`src/rtl/cnt_onehot_updn_n_pkg.sv`:
```
// Shared definitions for the one-hot up/down counter: direction encodings,
// the per-cycle action decode and the index-width helper.
package cnt_onehot_updn_n_pkg;

  // Direction encodings for the inc input.
  localparam logic DIR_UP = 1'b1;
  localparam logic DIR_DN = 1'b0;

  // What the counter does on a given cycle, once reset is excluded.
  typedef enum logic [1:0] {
    ACT_HOLD,
    ACT_STEP,
    ACT_LOAD,
    ACT_RECOVER
  } act_e;

  // Ceiling log2 with a minimum of 1, so an index port always has a bit.
  function automatic int clog2_min1(input int n);
    int w;
    w = 1;
    while ((1 << w) < n) w++;
    return w;
  endfunction

endpackage

```
`src/rtl/cnt_onehot_updn_n_onehot2bin.sv`:
```
// One-hot to binary encoder with a validity flag (exactly one bit set).
// Drives both the binary index output and illegal-state detection.
module onehot2bin #(
  parameter int N  = 5,
  parameter int IW = 3
) (
  input  logic [N-1:0]  onehot,
  output logic [IW-1:0] bin,
  output logic          valid
);

  logic seen;
  logic multi;

  // Scan all bits: OR together the indices of set bits and flag 0 or >1 set.
  always_comb begin
    // NOTE: every variable gets a default before any conditional update, so no
    // path leaves it unassigned and no latch is inferred.
    bin   = '0;
    seen  = 1'b0;
    multi = 1'b0;
    for (int i = 0; i < N; i++) begin
      if (onehot[i]) begin
        if (seen) multi = 1'b1;
        seen = 1'b1;
        bin  = bin | IW'(i);
      end
    end
    valid = seen & ~multi;
  end

endmodule

```
`src/rtl/cnt_onehot_updn_n.sv`:
```
// N-state one-hot up/down counter with enable, synchronous load, optional
// saturation at the end stops, binary index output and recovery from any
// illegal (non one-hot) register contents.
module cnt_onehot_updn_n
  import cnt_onehot_updn_n_pkg::*;
#(
  parameter int  N        = 5,
  parameter bit  SATURATE = 1'b0,
  localparam int IW       = clog2_min1(N)
) (
  input  logic          clk,
  input  logic          rb,
  input  logic          en,
  input  logic          inc,
  input  logic          load,
  input  logic [IW-1:0] load_idx,
  output logic [N-1:0]  cnt,
  output logic [IW-1:0] idx,
  output logic          wrap,
  output logic          sat,
  output logic          err
);

  localparam logic [N-1:0] STATE0 = N'(1);

  logic [N-1:0] cnt_q, cnt_d;
  logic         wrap_q, wrap_d;
  logic         sat_q, sat_d;
  logic         err_q, err_d;

  logic         cnt_valid;
  act_e         act;
  logic [N-1:0] rot_up;
  logic [N-1:0] rot_dn;
  logic         end_hit;

  // The single encoder serves both the index output and the legality check.
  onehot2bin #(
    .N  (N),
    .IW (IW)
  ) u_enc (
    .onehot (cnt_q),
    .bin    (idx),
    .valid  (cnt_valid)
  );

  // Pick this cycle's action: recovery beats load, load beats enable.
  always_comb begin
    act = ACT_HOLD;
    if (!cnt_valid)  act = ACT_RECOVER;
    else if (load)   act = ACT_LOAD;
    else if (en)     act = ACT_STEP;
  end

  // Next state from a rotate of the current one-hot vector; end stops masked
  // when saturating.
  always_comb begin
    rot_up  = {cnt_q[N-2:0], cnt_q[N-1]};
    rot_dn  = {cnt_q[0], cnt_q[N-1:1]};
    end_hit = (inc == DIR_UP) ? cnt_q[N-1] : cnt_q[0];

    cnt_d  = cnt_q;
    wrap_d = 1'b0;
    err_d  = 1'b0;

    unique case (act)
      ACT_RECOVER: begin
        cnt_d = STATE0;
        err_d = 1'b1;
      end
      ACT_LOAD: begin
        if (int'(load_idx) < N) begin
          cnt_d = STATE0 << load_idx;
        end else begin
          cnt_d = STATE0;
          err_d = 1'b1;
        end
      end
      ACT_STEP: begin
        if (end_hit && SATURATE) begin
          cnt_d = cnt_q;
        end else begin
          cnt_d  = (inc == DIR_UP) ? rot_up : rot_dn;
          wrap_d = end_hit;
        end
      end
      default: cnt_d = cnt_q;
    endcase

    // Saturation level reflects the new state against the current direction.
    sat_d = SATURATE && ((inc == DIR_DN) ? cnt_d[0] : cnt_d[N-1]);
  end

  // State and flag registers with synchronous active-high reset.
  always_ff @(posedge clk) begin
    // NOTE: sequential state uses non-blocking assignments so every register
    // samples the pre-edge values regardless of statement order.
    if (rb) begin
      cnt_q  <= STATE0;
      wrap_q <= 1'b0;
      sat_q  <= 1'b0;
      err_q  <= 1'b0;
    end else begin
      cnt_q  <= cnt_d;
      wrap_q <= wrap_d;
      sat_q  <= sat_d;
      err_q  <= err_d;
    end
  end

  assign cnt  = cnt_q;
  assign wrap = wrap_q;
  assign sat  = sat_q;
  assign err  = err_q;

endmodule

```
`config.mk`:
```
export PLATFORM = ihp-sg13g2
export DESIGN_NAME = cnt_onehot_updn_n
export DESIGN_NICKNAME = d
export VERILOG_FILES = /design/src/rtl/cnt_onehot_updn_n_pkg.sv /design/src/rtl/cnt_onehot_updn_n_onehot2bin.sv /design/src/rtl/cnt_onehot_updn_n.sv
export SDC_FILE = /design/constraint.sdc
export NUM_CORES = 1
export LEC_CHECK = 0
export BUFFER_PORTS_ARGS = -buffer_cell sg13g2_buf_2
export CORE_AREA = 18 18 81 84
export DETAILED_ROUTE_END_ITERATION = 8
export DIE_AREA = 0 0 99 102
export HOLD_SLACK_MARGIN = 0.1
export PLACE_DENSITY_LB_ADDON = 0.05
export SETUP_SLACK_MARGIN = 0.02
export SLEW_MARGIN = 20
export SYNTH_ARGS = -nofsm -noshare
export SYNTH_HDL_FRONTEND = slang
export SYNTH_SLANG_ARGS = --single-unit
```
`constraint.sdc`:
```
create_clock -name clk -period 1.15 [get_ports clk]
set_input_delay 0.23 -clock clk [delete_from_list [all_inputs] [get_ports clk]]
set_output_delay 0.23 -clock clk [all_outputs]
set_load 0.01 [all_outputs]
```
==> flow_metrics.tcl, run 1 <==
set metrics [dict create \
    cts_post_setup_buffers_inserted 0 \
    clkTransAtPathRegs_ns 0.05 \
    dp_cells 102 \
    cts_resized 0 \
    synth_area_per_cell_sq_um 13.42 \
    synthTopCellsByArea "dfrbpq_1, nor2b_1, nor2_1" \
    final_cell_count_no_fill 106 \
    cts_hold_buf 0 \
    dieArea_sq_um 10100 \
    nWellTaps 0 \
    synth_comb_area_leader "simple AND/OR/NAND/NOR gates" \
    synth_top_area_cell "dfrbpq_1" \
    final_util_pct 31.18 \
    min_period_ns 1.003 \
    crit_path_start_kind "flip-flop" \
    rr_worst_depth 4 \
    route.layer.metal2.wl_mm 1.466 \
    ios 19 \
    num_rows 17 \
    grt_pass1_vias 598 \
    setup_viol 0 \
    design.core.area_sq_um 4010 \
    synth_common_cells "nor2_1, nor2b_1, dfrbpq_1" \
    grt-ovfl-total 0 \
    status "completed" \
    track_usage_pct 3.525 \
    metal3_length_microns 877 \
    nets 115 \
    die_w_microns 99 \
    max_slew_margin_pct 88.38 \
    nFillCells 297 \
    grt_pass1_wl_mm 3.751 \
    max_freq_ghz 0.9967 \
    clock_path_buffers 2 \
    routed-wl-metal4_microns 27 \
    dr.pass1.iters 4 \
    cts-buffers-inserted 3 \
    synth_xor_area_share_pct 2.847 \
    clock_latency_ns 0.15 \
    fin_skew_ns 0.003047 \
    hpwl_mm 1.984 \
    root_buffer "buf_2" \
    period_share_pct 87.24 \
    leakage_nw 172.3 \
    synth_compound_area_share_pct 11.20 \
    grt_max_degree 8 \
    synth.distinct_cells 27 \
    ir_drop_uv 3272 \
    via_per_inst 5.349 \
    final-max-slew-violation-count 0 \
    dieHeight_microns 102 \
    vias 567 \
    regArea_sq_um 342.9 \
    muxShareOfSynthArea_pct 5.517 \
    wirelength_mm 2.371 \
    gp_congestion 0.4702 \
    drc 0 \
    drtIter0Drc 25 \
    min_path_type "primary input to flip-flop" \
    finalSetupTns_ns 0 \
    multiInputGateArea_sq_um 587.9 \
    area_growth_pct 22.60 \
    worst_pin_slew_ns 0.2913 \
    critical_path_required_ns 1.18 \
    synth_warnings 1 \
    cap_violations 0 \
    hold_depth 2 \
    drv_fanout 0 \
    syn_area_sq_um 1020 \
    hold_viol 0 \
    ys_seq_area_share_pct 33.63 \
    critPathCaptureType "flip-flop" \
    htreeDepth 1 \
    tritoncts "done" \
    syn-instance-count 76 \
    rsz0062_at_grt "false" \
    port_buffers 17 \
    diodes 0 \
    synth-seq-cells 7 \
    wl_per_cell_microns 22.37 \
    critPathArrivalTime_ns 1.04 \
    cts.sinks 7 \
    start_util_pct 25.43 \
    critPathKind "flip-flop to flip-flop" \
    synth-simple-area-share_pct 38.08 \
    p_per_area_nw_per_um2 531.6 \
    synth-main-ff-cell "dfrbpq_1" \
    cp_max_fo 6 \
    yosys.area.top_type_share_pct 33.63 \
    postRouteAntennaNets 0 \
    drive_above_1_share_pct 21.70 \
    antenna_found_initial 0 \
]
-- report_power, final --
| part | switching (mW) | internal [mW] | total, mW |
|---|---|---|---|
| Clock | 0.0530 | 0.0540 | 0.107 |
| Sequential | 0.0170 | 0.358 | 0.375 |
| Combinational | 0.0900 | 0.0925 | 0.183 |
-- logic make-up after synthesis --
family / Yosys count
other: 2
AO/OA/AOI/OAI: 12
flip-flops: 7
multiplexers: 3
buffers and inverters: 8
XOR/XNOR: 2
AND/OR/NAND/NOR: 42
-- metal layers --
metal	track usage [%]	share of wire [%]	up-vias
Metal3	5.091	37	10
Metal2	9.450	62	242
Metal5	0	0	-
Metal4	0	1.1	0
Metal1	-	-	315
-- cell usage in the layout (no fill, tap or decap), drive strengths merged, types with 2 or more instances in the layout --
| master | instances |
|---|---|
| nand2 | 4 |
| a21oi | 3 |
| buf | 28 |
| or2 | 3 |
| nand3 | 6 |
| a22oi | 3 |
| o21ai | 6 |
| nand3b | 2 |
| nor2 | 8 |
| and2 | 3 |
| nand2b | 2 |
| tiehi | 7 |
| nor2b | 8 |
| mux2 | 3 |
| inv | 4 |
| dfrbpq | 7 |
| or4 | 2 |
-- state kept, by name (all words and copies together) (netlist names) --
register	count
cnt	5
err	1
wrap	1
-- worst paths after layout --
kind	from	slack, ns	end
worst max register to register	cnt[4]$_SDFFE_PP0P_	0.15	wrap$_SDFF_PP0_
worst min register to register	cnt[4]$_SDFFE_PP0P_	0.46	wrap$_SDFF_PP0_
worst min-delay path	rb	0.23	err$_SDFF_PP0_
worst max-delay path	cnt[4]$_SDFFE_PP0P_	0.15	wrap$_SDFF_PP0_
-- area by class of cell --
cell class	instances	share of cell area, %
Clock buffer	3	2.177
Clock inverter	1	0.4354
Inverter	3	1.306
Multi-Input combinational cell	59	47.02
Sequential cell	7	27.43
Tie cell	8	4.644
Timing Repair Buffer	25	16.98
-- critical path, cell delays in order (launching register included) --
cell	delay [ns]
dfrbpq_1	0.24
xnor2_1	0.13
or4_1	0.11
nand4_1	0.28
and3_1	0.14
-- through the flow --
stage / instance area (sq um) / total power, mW / setup WS, ns / hold WS, ns
after floorplan: 1063 / 0.4965 / 0.2350 / 0.2827
after global placement: 1217 / 0.5663 / 0.08827 / 0.3775
after detailed placement: 1217 / 0.5636 / 0.1273 / 0.3796
after CTS: 1250 / 0.6734 / 0.1176 / 0.2178
after global routing: 1250 / 0.7105 / 0.04685 / 0.2159
final: 1250 / 0.6645 / 0.1467 / 0.2274
Power figures use the tool's default switching activity.
==> inputs of run 2 (changes only) <==
- CAP_MARGIN: default -> 20
- clock period: 1.15 -> 1 ns (I/O delays scaled with it)
==> run 2 against run 1 <==
  * Total power grew 18%
  * Core utilization rose by 1.1 points
  * Clock power rose by 19%
  * Clock skew is 0.0029 ns lower
  * Largest cell class unchanged
  * Highest routed layer unchanged
  * Hold slack got worse by 0.044 ns
  * Die area unchanged
  * Cell count is 3.8% higher
  * Worst setup slack lost 0.076 ns
  * Sequential share of layout area fell by 0.40 points
  * Routed wire length fell by 3.4%
==> flow_metrics.tcl, run 2 (same netlist as run 1, synthesis figures left out) <==
set metrics [dict create \
    postRouteAntennaNets 0 \
    final_common_cell "buf_2" \
    route.layer.metal2.wl_mm 1.352 \
    dieHeight_microns 102 \
    cts-buffers-inserted 3 \
    nets 119 \
    ios 19 \
    clock_path_buffers 2 \
    critical_path_required_ns 1.04 \
    htreeDepth 1 \
    setup_viol 0 \
    min_period_ns 0.9293 \
    stdcell_area_sq_um 1295 \
    nFillCells 288 \
    final_cell_count_no_fill 110 \
    hpwl_mm 1.928 \
    critPathKind "flip-flop to flip-flop" \
    diodes 0 \
    root_buffer "buf_2" \
    p_total_mw 0.7860 \
    critPathCaptureType "flip-flop" \
    ir_drop_uv 3387 \
    clock_latency_ns 0.15 \
    crit_path_start_kind "flip-flop" \
    status "completed" \
    start_util_pct 25.43 \
    wirelength_mm 2.291 \
    cap_violations 0 \
    grt_pass1_vias 583 \
    vias 576 \
    max_freq_ghz 1.076 \
    num_rows 17 \
    largest_reg_flops 5 \
    period_share_pct 92.93 \
    critPathArrivalTime_ns 0.97 \
    area_growth_pct 27.05 \
    min_path_type "primary input to flip-flop" \
    routed-wl-metal4_microns 52 \
    dp_cells 104 \
    design.core.area_sq_um 4010 \
    layout_common_cells "buf_2, buf_1, nor2_1" \
    cts_hold_buf 0 \
    drtIter0Drc 9 \
    antenna_found_initial 0 \
    drc 0 \
    wl_per_cell_microns 20.83 \
    drv_fanout 0 \
    track_usage_pct 3.338 \
    cts.sinks 7 \
    place_area_sq_um 1237 \
    nWellTaps 0 \
    rsz0062_at_grt "true" \
    dr.pass1.iters 4 \
    die_w_microns 99 \
    port_buffers 17 \
    metal3_length_microns 885 \
    hold_viol 0 \
    max_slew_margin_pct 93.96 \
    gp_congestion 0.4593 \
    drive_above_1_share_pct 28.18 \
    clkTransAtPathRegs_ns 0.04 \
    grt_max_degree 8 \
    via_per_inst 5.236 \
    tritoncts "done" \
    dieArea_sq_um 10100 \
    leakage_nw 172.2 \
    p_per_area_nw_per_um2 606.8 \
    final-max-slew-violation-count 0 \
    fin_skew_ns 0.0001156 \
    finalSetupTns_ns 0 \
    worst_pin_slew_ns 0.1514 \
    cp_max_fo 6 \
    grt_pass1_wl_mm 3.600 \
    grt-ovfl-total 0 \
]
-- run 2: final timing paths --
kind                            cells after the start               to  slack, ns                start
worst max-delay path                                5  wrap$_SDFF_PP0_       0.07  cnt[3]$_SDFFE_PP0P_
worst min-delay path                                2   err$_SDFF_PP0_       0.18                   rb
worst max register to register                      5  wrap$_SDFF_PP0_       0.07  cnt[3]$_SDFFE_PP0P_
worst min register to register                      4   err$_SDFF_PP0_       0.48  cnt[2]$_SDFFE_PP0P_
-- run 2: routing by layer --
layer / share of wire, % / GRT usage (%) / up-vias
Metal2: 59 / 8.933 / 248
Metal1: - / - / 322
Metal4: 2.3 / 0 / 0
Metal5: 0 / 0 / -
Metal3: 39 / 4.831 / 6
-- run 2: final cells by class --
| class | instances | area (sq um) | area share (%) |
|---|---|---|---|
| tie | 8 | 58.06 | 4.482 |
| inverter | 3 | 16.33 | 1.261 |
| clock buffer | 3 | 27.22 | 2.101 |
| sequential | 7 | 350.2 | 27.03 |
| multi-input combinational | 59 | 591.5 | 45.66 |
| timing repair buffer | 29 | 246.8 | 19.05 |
| clock inverter | 1 | 5.443 | 0.4202 |
-- run 2: critical path, stage by stage, from the launching register on --
cell      delay, ns
dfrbpq_1       0.19
or2_2          0.15
or4_1          0.21
nand4_1        0.05
buf_2          0.11
and3_1         0.11
-- run 2: power breakdown --
part	internal, mW	total, mW	switching [mW]
Sequential	0.415	0.430	0.0146
Clock	0.0622	0.127	0.0645
Combinational	0.117	0.229	0.112
Total	0.594	0.786	0.191
-- run 2: what timing repair did --
item	in CTS	in global routing
setup buffers	0	2
endpoints found under the setup margin	0	4
endpoints found under the hold margin	0	0
resized for setup	0	5
-- run 2: metrics by stage --
step / utilization, % / worst slack [ns] / hold slack (ns)
after floorplan: - / 0.08496 / 0.2527
after CTS: 31.67 / 0.06266 / 0.1771
after detailed placement: 30.86 / 0.08318 / 0.3422
final: 32.31 / 0.07074 / 0.1833
after global routing: 32.31 / 0.01375 / 0.1741
after global placement: 30.86 / 0.06128 / 0.3442
==> inputs of run 3 (changes only) <==
- CELL_PAD_IN_SITES_DETAIL_PLACEMENT: default -> 0
- CELL_PAD_IN_SITES_GLOBAL_PLACEMENT: default -> 1
==> run 3 against run 2 <==
  * Critical path depth did not move
  * Register-to-register slack barely moved
  * Cell count rose by 3.6%
  * Sequential share of layout area fell by 0.52 points
  * Non-clock buffer count rose by 4
  * Clock-buffer cell count did not move
  * Total power fell by 0.56%
  * First-iteration DRC count rose to 5.2 times the previous value
  * Combinational power barely moved
  * Global-route usage rose by 0.17 points
  * Critical endpoint unchanged
  * Largest cell class unchanged
  * Largest power group unchanged
==> flow_metrics.tcl, run 3 (same netlist as run 1, synthesis figures left out) <==
set metrics [dict create \
    drc 0 \
    postRouteAntennaNets 0 \
    grt_pass1_vias 582 \
    period_share_pct 92.07 \
    worstHoldEndpoint "err$_SDFF_PP0_" \
    hold_viol 0 \
    root_buffer "buf_2" \
    cts-buffers-inserted 3 \
    worst_slack_ns 0.07931 \
    critPathCaptureType "flip-flop" \
    rr_worst_depth 5 \
    power_switching_mw 0.1864 \
    p_total_mw 0.7816 \
    cp_max_fo 6 \
    finalSetupTns_ns 0 \
    clock_latency_ns 0.15 \
    reg2reg_to "wrap$_SDFF_PP0_" \
    drive_above_1_share_pct 25.44 \
    antenna_found_initial 0 \
    max_slew_margin_pct 94.12 \
    clock_path_buffers 2 \
    area_growth_pct 29.54 \
    critical_path_required_ns 1.03 \
    wl_per_cell_microns 20.57 \
    layout_common_cells "buf_2, buf_1, nor2b_1" \
    largest_reg_flops 5 \
    seqPwrFrac_pct 55.3 \
    ios 19 \
    max_freq_ghz 1.086 \
    nWellTaps 0 \
    nets 123 \
    track_usage_pct 3.504 \
    r2r-start "cnt[1]$_SDFFE_PP0P_" \
    gp_congestion 0.4704 \
    diodes 0 \
    cap_violations 0 \
    grt-ovfl-total 0 \
    grt_max_degree 9 \
    min_path_type "primary input to flip-flop" \
    worst_pin_slew_ns 0.1474 \
    drv_fanout 0 \
    ir_drop_uv 3683 \
    num_rows 17 \
    drtIter0Drc 47 \
    vias 564 \
    hpwl_mm 1.924 \
    leakage_nw 170.1 \
    rsz0062_at_grt "false" \
    sw_frac_of_total_pct 23.85 \
    final_common_cell "buf_2" \
    via_per_inst 4.947 \
    dieArea_sq_um 10100 \
    tritoncts "done" \
    cts.sinks 7 \
    reg2reg_setup_slack_ns 0.08 \
    hold_depth 2 \
    critPathArrivalTime_ns 0.95 \
    final-max-slew-violation-count 0 \
    place_ws_ns 0.05461 \
    grt_pass1_wl_mm 3.808 \
    hp-start "rb" \
    min_period_ns 0.9207 \
    die_w_microns 99 \
    intPower_mw 0.5950 \
    clkPwrFrac_pct 15.6 \
    design.core.area_sq_um 4010 \
    critPathKind "flip-flop to flip-flop" \
    fin_skew_ns 0.003162 \
    start_util_pct 25.43 \
    crit_path_start_kind "flip-flop" \
    clkTransAtPathRegs_ns 0.04 \
    dieHeight_microns 102 \
    setup_viol 0 \
    final_util_pct 32.94 \
    htreeDepth 1 \
    p_comb_share_pct 29.2 \
    p_per_area_nw_per_um2 591.7 \
    wirelength_mm 2.345 \
    status "completed" \
    dr.pass1.iters 4 \
    port_buffers 17 \
]
==> run 3: changes by cell type in the layout (fill, tap and decap cells not counted) <==
cell,delta
buf_1,+6
buf_2,-2
nor2_1,-1
nor2_2,+1
nor2b_1,+1
nor2b_2,-1
==> run 3: timing repair <==
item                       in CTS  in global routing
setup buffers                   0                  6
setup endpoints to repair       0                  6
resized for setup               0                  5
hold buffers                    0                  0
==> run 3: power by group through the flow <==
stage                     clock network [mW]  logic [mW]  registers (mW)
after floorplan                            0       0.131           0.440
after global placement                     0       0.222           0.435
after detailed placement                   0       0.219           0.435
after CTS                              0.128       0.220           0.430
after global routing                   0.144       0.258           0.435
final                                  0.122       0.228           0.432
==> run 3: worst max-delay path, stage by stage (launching register included) <==
cell,delay [ns]
dfrbpq_2,0.21
or2_2,0.15
or4_1,0.19
nand4_1,0.05
buf_2,0.10
and3_1,0.11
==> run 3: metrics by stage <==
stage               cell area, sq um  hold WS [ns]  std cells
detailed placement              1234        0.3494        104
finish                          1321        0.1900        114
CTS                             1266        0.1858        108
global route                    1321        0.1872        114
floorplan                       1063        0.2527         82
global placement                1234        0.3509        104
==> run 3: cell type report <==
type                    count  area (sq um)
fillers                   285          2689
multi-input cells          59         591.5
flip-flops and latches      7         350.2
repair buffers             33         272.2
tie cells                   8         58.06
clock buffers               3         27.22
inverters                   3         16.33
clock inverters             1         5.443
==> run 3: how the worst max path moves through the flow <==
stage	start	to
4_1_cts	cnt[2]$_SDFFE_PP0P_	wrap$_SDFF_PP0_
5_1_grt	cnt[4]$_SDFFE_PP0P_	cnt[2]$_SDFFE_PP0P_
3_3_place_gp	cnt[2]$_SDFFE_PP0P_	wrap$_SDFF_PP0_
2_1_floorplan	cnt[4]$_SDFFE_PP0P_	wrap$_SDFF_PP0_
3_5_place_dp	cnt[2]$_SDFFE_PP0P_	wrap$_SDFF_PP0_
6_report	cnt[1]$_SDFFE_PP0P_	wrap$_SDFF_PP0_
==> run 3: metal layers <==
layer / GRT usage, % / routed length (microns) / part of all wire [%] / up-vias
Metal1: - / - / - / 329
Metal2: 9.450 / 1423 / 61 / 229
Metal3: 5.017 / 910 / 39 / 6
Metal4: 0 / 10 / 0.43 / 0
Metal5: 0 / 0 / 0 / -
